--- config.mk ---
export PLATFORM = ihp-sg13g2
export DESIGN_NAME = cdb_arbiter
export DESIGN_NICKNAME = d
export VERILOG_FILES = /design/src/rtl/cdb_arbiter_pkg.sv /design/src/rtl/cdb_arbiter_rr_picker.sv /design/src/rtl/cdb_arbiter.sv
export SDC_FILE = /design/constraint.sdc
export NUM_CORES = 1
export LEC_CHECK = 0
export BUFFER_PORTS_ARGS = -buffer_cell sg13g2_buf_4
export CORE_MARGIN = 20
export CORE_UTILIZATION = 38
export DETAILED_ROUTE_END_ITERATION = 8
export SLEW_MARGIN = 20
export SYNTH_ARGS = -nofsm -noshare
export SYNTH_HDL_FRONTEND = slang
export SYNTH_SLANG_ARGS = --single-unit
export TNS_END_PERCENT = 1
--- constraint.sdc ---
create_clock -name clk -period 2.67 [get_ports clk]
set_clock_uncertainty 0.15 [all_clocks]
set_input_delay 0.534 -clock clk [delete_from_list [all_inputs] [get_ports clk]]
set_output_delay 0.534 -clock clk [all_outputs]
set_load 0.02 [all_outputs]
--- src/rtl/cdb_arbiter_pkg.sv ---
// Shared types and constants for the common-data-bus arbiter.
//   ARB_RR / ARB_FIXED : arbitration mode selectors for cdb_arbiter.ARB_MODE
//   N_CDB_LANES        : default lane count used by the datapath
//   cdb_lane_t         : one broadcast lane {valid, tag, data} at default widths
//   wrap_inc           : modulo-n increment, safe for non-power-of-two n
package cdb_arbiter_pkg;

  localparam int ARB_RR      = 0;
  localparam int ARB_FIXED   = 1;
  localparam int N_CDB_LANES = 1;

  localparam int CDB_TAG_W  = 3;
  localparam int CDB_DATA_W = 16;

  typedef struct packed {
    logic                  valid;
    logic [CDB_TAG_W-1:0]  tag;
    logic [CDB_DATA_W-1:0] data;
  } cdb_lane_t;

  function automatic int unsigned wrap_inc(int unsigned v, int unsigned n);
    return (v + 1 >= n) ? 0 : v + 1;
  endfunction

endpackage

--- src/rtl/cdb_arbiter_rr_picker.sv ---
// Combinational multi-winner picker.
// Scans req starting at index start (wrapping modulo N_SRC) and grants the
// first N_LANES set bits; the k-th winner is reported on lane k.
//   req        : request vector (occupied holds)
//   start      : first index to scan
//   grant      : one bit per granted source
//   lane_valid : lane k has a winner
//   lane_idx   : source index of lane k's winner
//   last_idx   : index of the final winner in scan order
module cdb_arbiter_rr_picker #(
  parameter  int N_SRC   = 4,
  parameter  int N_LANES = 1,
  localparam int SRC_W   = $clog2(N_SRC)
) (
  input  logic [N_SRC-1:0]              req,
  input  logic [SRC_W-1:0]              start,
  output logic [N_SRC-1:0]              grant,
  output logic [N_LANES-1:0]            lane_valid,
  output logic [N_LANES-1:0][SRC_W-1:0] lane_idx,
  output logic [SRC_W-1:0]              last_idx
);

  int unsigned idx;
  int unsigned n_won;

  always_comb begin
    grant      = '0;
    lane_valid = '0;
    lane_idx   = '0;
    last_idx   = '0;
    idx        = 0;
    n_won      = 0;
    for (int unsigned k = 0; k < N_SRC; k++) begin
      idx = (32'(start) + k) % N_SRC;
      if (req[idx] && n_won < N_LANES) begin
        grant[idx]        = 1'b1;
        lane_valid[n_won] = 1'b1;
        lane_idx[n_won]   = idx[SRC_W-1:0];
        last_idx          = idx[SRC_W-1:0];
        n_won             = n_won + 1;
      end
    end
  end

endmodule

--- src/rtl/cdb_arbiter.sv ---
// Common-data-bus arbiter and broadcast stage.
// Each producer owns one hold entry; occupied holds are granted onto
// N_LANES registered CDB lanes, round-robin or fixed priority.
//   clk, rst_n          : clock, async active-low reset
//   flush               : synchronous squash of holds and lanes
//   src_valid/tag/data  : producer results (tag/data flattened per source)
//   src_ready           : producer i accepted on this edge
//   cdb_valid/tag/data  : registered broadcast lanes
//   cdb_src             : source index carried by each lane
//   pending             : number of occupied holds
module cdb_arbiter
  import cdb_arbiter_pkg::*;
#(
  parameter int N_SRC    = 4,
  parameter int N_LANES  = N_CDB_LANES,
  parameter int TAG_W    = 3,
  parameter int DATA_W   = 16,
  parameter int ARB_MODE = ARB_RR
) (
  input  logic                               clk,
  input  logic                               rst_n,
  input  logic                               flush,
  input  logic [N_SRC-1:0]                   src_valid,
  input  logic [N_SRC*TAG_W-1:0]             src_tag,
  input  logic [N_SRC*DATA_W-1:0]            src_data,
  output logic [N_SRC-1:0]                   src_ready,
  output logic [N_LANES-1:0]                 cdb_valid,
  output logic [N_LANES*TAG_W-1:0]           cdb_tag,
  output logic [N_LANES*DATA_W-1:0]          cdb_data,
  output logic [N_LANES*$clog2(N_SRC)-1:0]   cdb_src,
  output logic [$clog2(N_SRC+1)-1:0]         pending
);

  localparam int SRC_W = $clog2(N_SRC);
  localparam int CNT_W = $clog2(N_SRC+1);

  logic [N_SRC-1:0]              hold_valid;
  logic [TAG_W-1:0]              hold_tag  [N_SRC];
  logic [DATA_W-1:0]             hold_data [N_SRC];
  logic [SRC_W-1:0]              rr_ptr;
  logic [SRC_W-1:0]              rr_next;
  logic [SRC_W-1:0]              pick_start;
  logic [N_SRC-1:0]              grant;
  logic [N_SRC-1:0]              accept;
  logic [N_LANES-1:0]            lane_valid;
  logic [N_LANES-1:0][SRC_W-1:0] lane_idx;
  logic [SRC_W-1:0]              last_idx;

  // Grants depend only on hold state, never on the current inputs.
  assign pick_start = (ARB_MODE == ARB_FIXED) ? '0 : rr_ptr;

  cdb_arbiter_rr_picker #(
    .N_SRC   (N_SRC),
    .N_LANES (N_LANES)
  ) u_picker (
    .req        (hold_valid),
    .start      (pick_start),
    .grant      (grant),
    .lane_valid (lane_valid),
    .lane_idx   (lane_idx),
    .last_idx   (last_idx)
  );

  // A granted hold is drained this edge, so it can be refilled on the same edge.
  assign src_ready = flush ? '0 : (~hold_valid | grant);
  assign accept    = src_valid & src_ready;
  assign rr_next   = SRC_W'(wrap_inc(32'(last_idx), N_SRC));

  always_ff @(posedge clk or negedge rst_n) begin
    if (!rst_n) begin
      hold_valid <= '0;
      for (int unsigned i = 0; i < N_SRC; i++) begin
        hold_tag[i]  <= '0;
        hold_data[i] <= '0;
      end
    end else if (flush) begin
      hold_valid <= '0;
    end else begin
      // Reload wins over the grant-clear so back-to-back transfers never drop.
      for (int unsigned i = 0; i < N_SRC; i++) begin
        if (accept[i]) begin
          hold_valid[i] <= 1'b1;
          hold_tag[i]   <= src_tag[i*TAG_W +: TAG_W];
          hold_data[i]  <= src_data[i*DATA_W +: DATA_W];
        end else if (grant[i]) begin
          hold_valid[i] <= 1'b0;
        end
      end
    end
  end

  always_ff @(posedge clk or negedge rst_n) begin
    if (!rst_n) begin
      cdb_valid <= '0;
      cdb_tag   <= '0;
      cdb_data  <= '0;
      cdb_src   <= '0;
    end else if (flush) begin
      cdb_valid <= '0;
    end else begin
      for (int unsigned k = 0; k < N_LANES; k++) begin
        cdb_valid[k] <= lane_valid[k];
        if (lane_valid[k]) begin
          cdb_tag[k*TAG_W +: TAG_W]    <= hold_tag[lane_idx[k]];
          cdb_data[k*DATA_W +: DATA_W] <= hold_data[lane_idx[k]];
          cdb_src[k*SRC_W +: SRC_W]    <= lane_idx[k];
        end
      end
    end
  end

  always_ff @(posedge clk or negedge rst_n) begin
    if (!rst_n) begin
      rr_ptr <= '0;
    end else if (!flush && ARB_MODE == ARB_RR && |grant) begin
      rr_ptr <= rr_next;
    end
  end

  always_comb begin
    pending = '0;
    for (int unsigned i = 0; i < N_SRC; i++) begin
      pending = pending + CNT_W'(hold_valid[i]);
    end
  end

endmodule

==> results of run 1 <==
## critical path: stages, from the launching register on
cell	delay (ns)
dfrbpq_1	0.25
inv_1	0.07
o21ai_1	0.31
and3_1	0.30
buf_1	0.21
buf_1	0.22
o21ai_1	0.10
a221oi_1	0.16
## sequential cells by signal, summed over array words and instances, names as in the netlist
signal	count
cdb_data	16
cdb_src	2
cdb_tag	3
cdb_valid	1
hold_data	64
hold_tag	12
hold_valid	4
pick_start	2
## stage by stage
step | total power (uW) | cell area, um^2
2_1_floorplan | 3230 | 8940
3_3_place_gp | 3580 | 10400
3_5_place_dp | 3590 | 10400
4_1_cts | 4960 | 11200
5_1_grt | 5100 | 11200
6_report | 4930 | 11200
## cell usage after synthesis (all sizes together)
| master | number |
|---|---|
| a221oi | 20 |
| xnor2 | 3 |
| a21o | 1 |
| nand2 | 23 |
| o21ai | 28 |
| dfrbpq | 104 |
| a21oi | 29 |
| buf | 35 |
| nand4 | 21 |
| nand2b | 1 |
| inv | 27 |
| and4 | 1 |
| nor3 | 5 |
| xor2 | 1 |
| nor2b | 3 |
| and2 | 3 |
| and3 | 1 |
| nor2 | 32 |
| nand3 | 3 |
| or2 | 2 |
| mux2 | 77 |
## power by group through the flow
stage | registers (uW) | clock network, uW | logic, uW
after global placement | 2730 | 0 | 845
after CTS | 2710 | 1380 | 866
final | 2710 | 1360 | 857
after global routing | 2740 | 1430 | 931
after detailed placement | 2730 | 0 | 862
after floorplan | 2730 | 0 | 501
## logic make-up (layout without fill, tap and decap cells)
group | after synthesis | after routing | synth area share, %
buffers and inverters | 62 | 221 | 8.44
XOR/XNOR | 4 | 4 | 0.650
AO/OA/AOI/OAI | 78 | 78 | 9.18
flip-flops | 104 | 104 | 57.0
AND/OR/NAND/NOR | 95 | 95 | 9.09
multiplexers | 77 | 77 | 15.6
## per-layer routing
layer,GRT usage (%),vias up,wire length (um)
Metal3,11.8,72,9100
Metal2,16.1,1609,9390
Metal5,0,-,0
Metal4,0,0,415
Metal1,-,1871,-
## cell usage in the layout, fill, tap and decap left out, types with 2 or more instances in the layout
cell	n
a21oi_1	29
a221oi_1	20
and2_1	3
buf_1	54
buf_16	16
buf_2	3
buf_4	112
dfrbpq_1	104
inv_1	33
mux2_1	77
nand2_1	23
nand3_1	3
nand4_1	21
nor2_1	32
nor2b_1	2
nor3_1	5
o21ai_1	28
or2_1	2
xnor2_1	3
## worst max path at each step
stage | to | cells after the start | startpoint
final | cdb_data[13] | 7 | hold_valid[1]
after detailed placement | hold_data[10] | 5 | flush
after global routing | cdb_data[13] | 7 | hold_valid[1]
after global placement | hold_data[13] | 5 | flush
after CTS | cdb_tag[0] | 7 | hold_valid[1]
after floorplan | src_ready[0] | 2 | flush
## cell type report
type,count,share of cell area [%]
clock inverter,8,0.390
timing repair buffer,169,18.3
sequential,104,45.6
multi-input combinational,254,27.6
inverter,27,1.38
clock buffer,17,6.71
==> results by group, run 1 <==
Critical path
  – Worst EP required: 2.67 ns
  – R2R cell count: 7
  – Element type at the critical path end: register
  – CP Launch Type: register
  – Worst EP arrival: 1.92 ns
  – Origin of the critical flop-to-flop path: hold_valid[1]
  – Crit-path max FO: 8
  – Kind of critical path: register to register
  – R2r setup slk: 0.74 ns
  – RR Endpoint: cdb_data[13]

Clock tree
  – Worst-path clk slew: 0.03 ns
  – Root buf cell: buf_8
  – CTS sink cnt: 104
  – Number of buffers created by CTS: 17
  – Post-CTS resize count: 0
  – CTS Buffer Depth: 2
  – Hold-fix buffers, CTS: 0
  – Post-CTS setup buffer count: 0
  – TritonCTS clock tree: built
  – H-tree Lvls: 4
  – Skew-Pair Late Insertion Delay: 0.30 ns

Cells and area
  – ANT cells: 0
  – Storage cell area: 5090 um^2
  – Post-route insts no fill: 579
  – Fillers: approximately 1300
  – Fin nets: ~660
  – Area grow syn2layout: 25.0%
  – Core Util, Final: 49.5%
  – Share of cells above drive strength 1: a little under a quarter
  – Multi-input logic area: between 3000 and 4000 um^2

Logic synthesis
  – Synth Warn #: 1
  – Syn nets: 503
  – Yosys top cell area share: 57.0%
  – Syn Inst Count: 420
  – Seq/Total Area, Yosys: 57.0%
  – Top post-synthesis cells by area: dfrbpq_1 (57%), mux2_1 (16%), a221oi_1 (3.2%)
  – Count of different cell masters after synthesis: 28
  – Synth area leader: dfrbpq_1
  – Synthesized area: 8940 um^2
  – Syn_area_per_cell: approximately 21 um^2
  – Seq cells post-synth: around 100

Place
  – # port buffers: 111
  – Gpl congestion: 0.552
  – Cell count after placement: 554
  – Pre-CTS setup slack: between 0.7 and 0.8 ns
  – Dpl hpwl: 15.8 mm

Power and ir drop
  – Comb power frac: 17.4%
  – Clock share of power: 27.6%
  – Switching portion of total power: approximately a fifth
  – Peak VDD IR: 14.8 mV
  – Net Sw Power: slightly above 1000 uW
  – Int Pwr: 3900 uW
  – Power density over the cells: 441 nW/um^2
  – Flop pwr share: 55.0%
  – P_leak: a little under 0.8 uW

Timing
  – Max-fanout violation count: 1
  – Max Slew Vio Count: 0
  – Min Tclk post-route: 1.93 ns
  – Final Cycle Share: 72.1%
  – Worst-Margin Slew: 0.524 ns
  – TNS Setup: 0 ns
  – Final WS setup: 0.745 ns
  – RSZ-0062 raised after global routing: no
  – Fin Hold WS: around 0.15 ns
  – Fmax: 519 MHz
  – Setup violators final: 0
  – Final Hold Vio Count: 0
  – Slew HR: 79.1%

GRT
  – Gr ovfl total: 0
  – Number of global-route vias before repair: 3919
  – Largest net degree at the start of global routing: 17
  – Initial antenna violation count: 0
  – Gr usage total: under 10%
  – First-pass GRT wire length: roughly 28 mm

Die
  – Starting Density: 39.6%
  – Core ar.: around 23000 um^2
  – FP Rows: 39
  – Tap Count: 0
  – Chip width: between 150 and 200 um
  – Die height: 193 um
  – I/O Pins: roughly 110
  – Die Area: about 37000 um^2

Route
  – Via count: 3552
  – DR iter-0 viols: 146
  – WL final: 18.9 mm
  – Drt pass-1 iters: 4
  – DR WL/cell: 32.6 um
  – Via density: 6.13
  – DRC violations left: 0
  – DRT antenna net count: 0

Hold path
  – HP Class: register to register
  – Cell depth of the worst min-delay path: 2
  – Hold endpoint: cdb_data[7]
  – Hold wc startpoint: hold_data[23]

Status
  – Status: finished with violations
  – Failing checks: fanout limit

Flow run
  – Max-Cap Viols: 0
(Power assumes the default switching activity.)
==> run 2: changes to the inputs <==
ABC_AREA = 1   (was unset)
clock period = 1.6 ns   (was 2.67 ns; I/O delays follow)
==> run 2 against run 1 <==
Compared with the run above:
- the run ends with fanout limit, setup timing unresolved
- first-iteration DRC count is 65% higher
- sequential power is 100% higher
- highest routed layer is now Metal5
- design area is 25% higher
- critical endpoint is now src_ready[2]
- core utilization is 5.0 points higher
- total power grew to 2.9 times the previous value
- largest power group is now combinational cells
- hold slack worse by 0.10 ns
- via count is 52% higher
==> results by group, run 2 <==
Flow run
  – Max-Cap Viols: 0

Route
  – WL final: about 24 mm
  – DR WL/cell: 25.9 um
  – Via density: 5.73
  – DRC violations left: 0
  – DR iter-0 viols: around 240
  – DRT antenna net count: 0
  – Drt pass-1 iters: 4
  – Via count: 5397

Timing
  – Max Slew Vio Count: 0
  – Slew HR: 90.1%
  – Min Tclk post-route: between 2 and 2.5 ns
  – TNS Setup: -24.90 ns
  – Final Hold Vio Count: 0
  – Fin Hold WS: 0.0443 ns
  – Fmax: 494 MHz
  – Max-fanout violation count: 1
  – Final Cycle Share: 126%
  – Final WS setup: -0.423 ns
  – Setup violators final: 109
  – Worst-Margin Slew: 0.248 ns
  – RSZ-0062 raised after global routing: yes

Hold path
  – HP Class: input port to register
  – Cell depth of the worst min-delay path: 2
  – Hold wc startpoint: flush
  – Hold endpoint: hold_valid[1]

Cells and area
  – ANT cells: 0
  – Most common cell after layout, fill and taps aside: nand2_1
  – Largest regs: hold_data x64, cdb_data x16, hold_tag x12
  – Post-layout instance area: 14000 um^2
  – Commonest cells after routing, fill and taps aside: nand2_1 (191), buf_4 (119), buf_1 (111), dfrbpq_1 (102), nand3_1 (86)
  – Largest register by flop count: hold_data
  – Share of cells above drive strength 1: between 20% and 30%
  – Fin nets: 1019
  – Area grow syn2layout: 39.7%
  – Max reg flops: 64

Critical path
  – Kind of critical path: register to output pin
  – Max stage delay on crit path: 0.23 ns
  – RR Endpoint: cdb_data[11]
  – Bufs and invs on worst path: 4
  – Crit-path max FO: 6
  – Origin of the critical flop-to-flop path: pick_start[0]
  – R2r setup slk: -0.39 ns
  – Worst EP arrival: ~1.6 ns
  – R2R cell count: 17
  – Most used cell, CP: nand2_2
  – Element type at the critical path end: output pin
  – CP Launch Type: register
  – Worst EP required: 1.13 ns
  – Cell Chain, Critical Path: buf_8 > xor2_1 > nand2_2 > nand2_2 > buf_1 > a21oi_1 > nand2_1 > nand2_2 > nand2_2 > buf_2 > a21oi_2 > buf_8
  – Crit-path leading delay family: buffers and inverters
  – Master of the slowest instance on the critical path: dfrbpq_2

Place
  – Dpl hpwl: roughly 19 mm
  – Gpl congestion: about 0.55
  – # port buffers: 111
  – Post-DP Area: 12600 um^2

Logic synthesis
  – Seq/Total Area, Yosys: between 50% and 60%
  – Top post-synthesis cells by area: dfrbpq_1 (51%), nand2_1 (15%), nand3_1 (7.8%)
  – Count of different cell masters after synthesis: 22
  – Yosys top cell area share: 50.9%
  – Synth Warn #: 1
  – Synthesized area: 10000 um^2
  – Seq cells post-synth: 104
  – Main flop type after synthesis: dfrbpq_1
  – Most common cell in the synthesized netlist: nand2_1
  – Synth area leader: dfrbpq_1
  – Syn Inst Count: 679
  – Syn_area_per_cell: 14.7 um^2
  – Top post-synthesis cells by count: nand2_1 (213), dfrbpq_1 (104), nand3_1 (86), nand4_1 (57), nand2b_1 (49)
  – Syn nets: 762

Clock tree
  – Skew-Pair Late Insertion Delay: 0.30 ns
  – Root buf cell: buf_8
  – Hold-fix buffers, CTS: 0
  – TritonCTS clock tree: built
  – CTS Buffer Depth: 2
  – H-tree Lvls: 4
  – Number of buffers created by CTS: 17
  – Worst-path clk slew: ~0.03 ns
  – CTS sink cnt: 104

Die
  – Die height: 202 um
  – Core ar.: approximately 26000 um^2
  – Chip width: approximately 200 um
  – FP Rows: 42
  – Die Area: 40900 um^2
  – I/O Pins: between 100 and 150
  – Tap Count: 0
  – Starting Density: about two fifths

Power and ir drop
  – P_leak: 0.840 uW
  – Power density over the cells: around 1000 nW/um^2
  – Peak VDD IR: 22.3 mV

GRT
  – Largest net degree at the start of global routing: 17
  – Gr usage total: 7.94%
  – Gr ovfl total: 0
  – Number of global-route vias before repair: about 5500
  – First-pass GRT wire length: 37.6 mm
  – Initial antenna violation count: 0

Status
  – Status: finished with violations
  – Failing checks: fanout limit, setup timing
## run 2: area by class of cell
class	count	area (um^2)
inverters	14	88.9
multi-input cells	508	4520
flip-flops and latches	104	5100
clock buffers	17	749
fillers	1430	11700
clock inverters	8	43.5
repair buffers	291	3490
## run 2: power by group
group          internal, uW  switching, uW
clock                  1510            765
sequential             5060            452
combinational          3200           3260
total                  9780           4470
## run 2: metrics by stage
step	util [%]	cells	power, uW	worst slack [ns]
finish	54.5	942	14300	-0.423
global route	54.5	942	15000	-0.550
CTS	53.8	938	14000	-0.388
detailed placement	49.1	893	11100	-0.391
global placement	49.0	891	11000	-0.213
floorplan	-	679	8600	0.0366
## run 2: repair_timing
| item | 4_1_cts | 5_1_grt |
|---|---|---|
| resized for setup | 55 | 34 |
| setup endpoints to repair | 108 | 110 |
| setup buffers | 20 | 5 |
| pin swaps | 16 | 21 |
## run 2: cells by family after synthesis
family,count (synthesis),synth area share (%)
compound gates,27,2.48
xor+xnor,6,0.870
buf+inv,67,5.87
flops,104,50.9
simple gates,475,39.9
## run 2: per-layer routing
| layer | GRT usage, % | vias to the layer above | share of wire [%] | routed length, um |
|---|---|---|---|---|
| Metal3 | 12.0 | 143 | 41 | 10100 |
| Metal5 | 0 | - | 0.053 | 13 |
| Metal1 | - | 2851 | - | - |
| Metal4 | 0.172 | 7 | 4.0 | 969 |
| Metal2 | 20.6 | 2396 | 55 | 13300 |
## run 2: worst reg2reg max path: cells and delay by family, from the launching register on
kind / cells / stage delay [ns]
AO/OA/AOI/OAI: 1 / 0.08
AND/OR/NAND/NOR: 7 / 0.61
buffers and inverters: 8 / 0.68
XOR/XNOR: 1 / 0.12
flip-flops: 1 / 0.23
## run 2: worst max-delay path by stage
stage | cells after the start | slack (ns) | to | startpoint
global route | 12 | -0.55 | src_ready[2] | pick_start[0]
global placement | 14 | -0.21 | hold_data[23] | pick_start[0]
floorplan | 11 | 0.04 | src_ready[1] | pick_start[0]
finish | 12 | -0.42 | src_ready[2] | pick_start[0]
CTS | 12 | -0.39 | src_ready[2] | pick_start[0]
detailed placement | 16 | -0.39 | hold_tag[4] | pick_start[0]
==> run 3: changes to the inputs <==
RECOVER_POWER = 25   (was unset)
==> run 3 against run 2 <==
Compared with the run above:
- clock power about the same
- critical path depth decreased by 1
- clock-buffer cell count unchanged
- sequential share of layout area increased by 0.052 points
- the flow still finishes with violations (fanout limit, setup timing)
- global-route usage unchanged
- fmax decreased by 0.35%
- die area unchanged
==> results by group, run 3 (synthesis gave the netlist of run 2 again) <==
Place
  – # port buffers: 111
  – Dpl hpwl: roughly 19 mm
  – Gpl congestion: approximately 0.55
  – Post-DP Area: 12600 um^2

Cells and area
  – Fillers: 1434
  – Multi-input logic area: 4520 um^2
  – Fin nets: 1019
  – Most common cell after layout, fill and taps aside: nand2_1
  – Share of cells above drive strength 1: between 20% and 30%
  – Area grow syn2layout: 39.5%
  – Largest regs: hold_data x64, cdb_data x16, hold_tag x12
  – Post-layout instance area: 14000 um^2
  – Storage cell area: 5100 um^2
  – Largest register by flop count: hold_data
  – Core Util, Final: 54.4%
  – Commonest cells after routing, fill and taps aside: nand2_1 (191), buf_4 (117), buf_1 (116), dfrbpq_1 (102), nand3_1 (86)
  – ANT cells: 0
  – Max reg flops: 64

Route
  – DR iter-0 viols: ~240
  – WL final: 24.4 mm
  – DRC violations left: 0
  – Via count: 5403
  – DR WL/cell: 25.9 um
  – Drt pass-1 iters: 4
  – Via density: 5.74
  – DRT antenna net count: 0

Die
  – Starting Density: 39.0%
  – Tap Count: 0
  – Chip width: 202 um
  – Die height: a little over 200 um
  – FP Rows: 42
  – I/O Pins: about 110
  – Die Area: 40900 um^2
  – Core ar.: 25700 um^2

Power and ir drop
  – P_leak: 0.841 uW
  – Peak VDD IR: 22.2 mV
  – Power density over the cells: 1020 nW/um^2

Status
  – Status: finished with violations
  – Failing checks: fanout limit, setup timing

Timing
  – Min Tclk post-route: 2.03 ns
  – Final Hold Vio Count: 0
  – Final Cycle Share: 127%
  – Fmax: 493 MHz
  – Max Slew Vio Count: 0
  – Max-fanout violation count: 1
  – Worst-Margin Slew: approximately 0.25 ns
  – Final WS setup: -0.430 ns
  – Setup violators final: about 110
  – Slew HR: 89.9%
  – RSZ-0062 raised after global routing: yes

Critical path
  – Master of the slowest instance on the critical path: dfrbpq_2
  – Most used cell, CP: nand2_2
  – R2R cell count: 17
  – Crit-path max FO: 6
  – Worst EP arrival: around 1.6 ns
  – CP Launch Type: register
  – Cell Chain, Critical Path: buf_8 > xor2_1 > nand2_2 > nand2_2 > nor2_2 > nand2_2 > nand2_2 > nand2_2 > buf_2 > a21oi_2 > buf_8
  – Element type at the critical path end: output pin
  – Max stage delay on crit path: 0.23 ns
  – Worst EP required: ~1.1 ns
  – Kind of critical path: register to output pin

Clock tree
  – TritonCTS clock tree: built
  – Number of buffers created by CTS: 17
  – H-tree Lvls: 4
  – CTS Buffer Depth: 2
  – Root buf cell: buf_8
  – CTS sink cnt: 104
  – Worst-path clk slew: 0.03 ns
  – Skew-Pair Late Insertion Delay: approximately 0.3 ns

GRT
  – Largest net degree at the start of global routing: 17
  – First-pass GRT wire length: 37.6 mm
  – Number of global-route vias before repair: 5517
  – Gr usage total: 7.94%
  – Gr ovfl total: 0
  – Initial antenna violation count: 0

Hold path
  – Cell depth of the worst min-delay path: 2
  – HP Class: input port to register

Flow run
  – Max-Cap Viols: 0
-- run 3: cell types whose count changed in the layout (fill, tap and decap cells not counted) --
cell   before  now
buf_4     119  117
buf_1     111  116
buf_2      35   32
-- run 3: layout make-up --
class                      count  share of cell area [%]
timing repair buffer         291                    24.8
sequential                   104                    36.5
clock inverter                 8                   0.312
multi-input combinational    508                    32.4
inverter                      14                   0.637
clock buffer                  17                    5.37
-- run 3: metrics by stage --
step | total power [uW] | setup TNS (ns) | worst slack (ns) | std cells | hold slack (ns)
6_report | 14300 | -26.66 | -0.430 | 942 | 0.0457
5_1_grt | 15000 | -40.08 | -0.550 | 942 | 0.0182
4_1_cts | 14000 | -17.38 | -0.388 | 938 | 0.0244
3_5_place_dp | 11100 | -21.66 | -0.391 | 893 | 0.128
3_3_place_gp | 11000 | -13.25 | -0.213 | 891 | 0.125
2_1_floorplan | 8600 | 0 | 0.0366 | 679 | 0.113
-- run 3: path summary, 6_finish.rpt --
check,startpoint,to,slack [ns]
min in group asynchronous,rst_n,hold_data[56],0.18
setup reg to reg,pick_start[0],cdb_data[11],-0.40
hold / removal,flush,hold_valid[1],0.05
max in group asynchronous,rst_n,hold_data[42],0.58
setup / recovery,pick_start[0],src_ready[2],-0.43
hold reg to reg,hold_data[40],hold_data[40],0.13
-- run 3: power by group --
| group | total (uW) | internal (uW) | switching [uW] |
|---|---|---|---|
| logic | 6470 | 3200 | 3270 |
| clock network | 2280 | 1510 | 764 |
| registers | 5520 | 5060 | 456 |
| total | 14300 | 9780 | 4490 |
-- run 3: timing repair --
| action | in CTS | in global routing |
|---|---|---|
| setup endpoints to repair | 108 | 110 |
| pin swaps | 16 | 21 |
| cloned | 0 | 0 |
| gates resized for setup | 55 | 34 |
| hold buffers | 0 | 0 |
| setup buffers | 20 | 5 |
-- run 3: per-layer routing --
layer   GRT usage (%)  vias up  share of wire, %  wire length, um
Metal5              0        -             0.057               14
Metal4          0.172        8               3.5              850
Metal3           12.0      145                41            10100
Metal2           20.6     2397                55            13500
Metal1              -     2853                 -                -
-- run 3: worst max-delay path: cells and delay by family (launching register included) --
family | cells | cell delay, ns
buffers and inverters | 3 | 0.28
DFF | 1 | 0.23
and+or+nand+nor | 6 | 0.54
xor gates and xnor gates | 1 | 0.12
AOI/OAI and AO/OA | 1 | 0.08
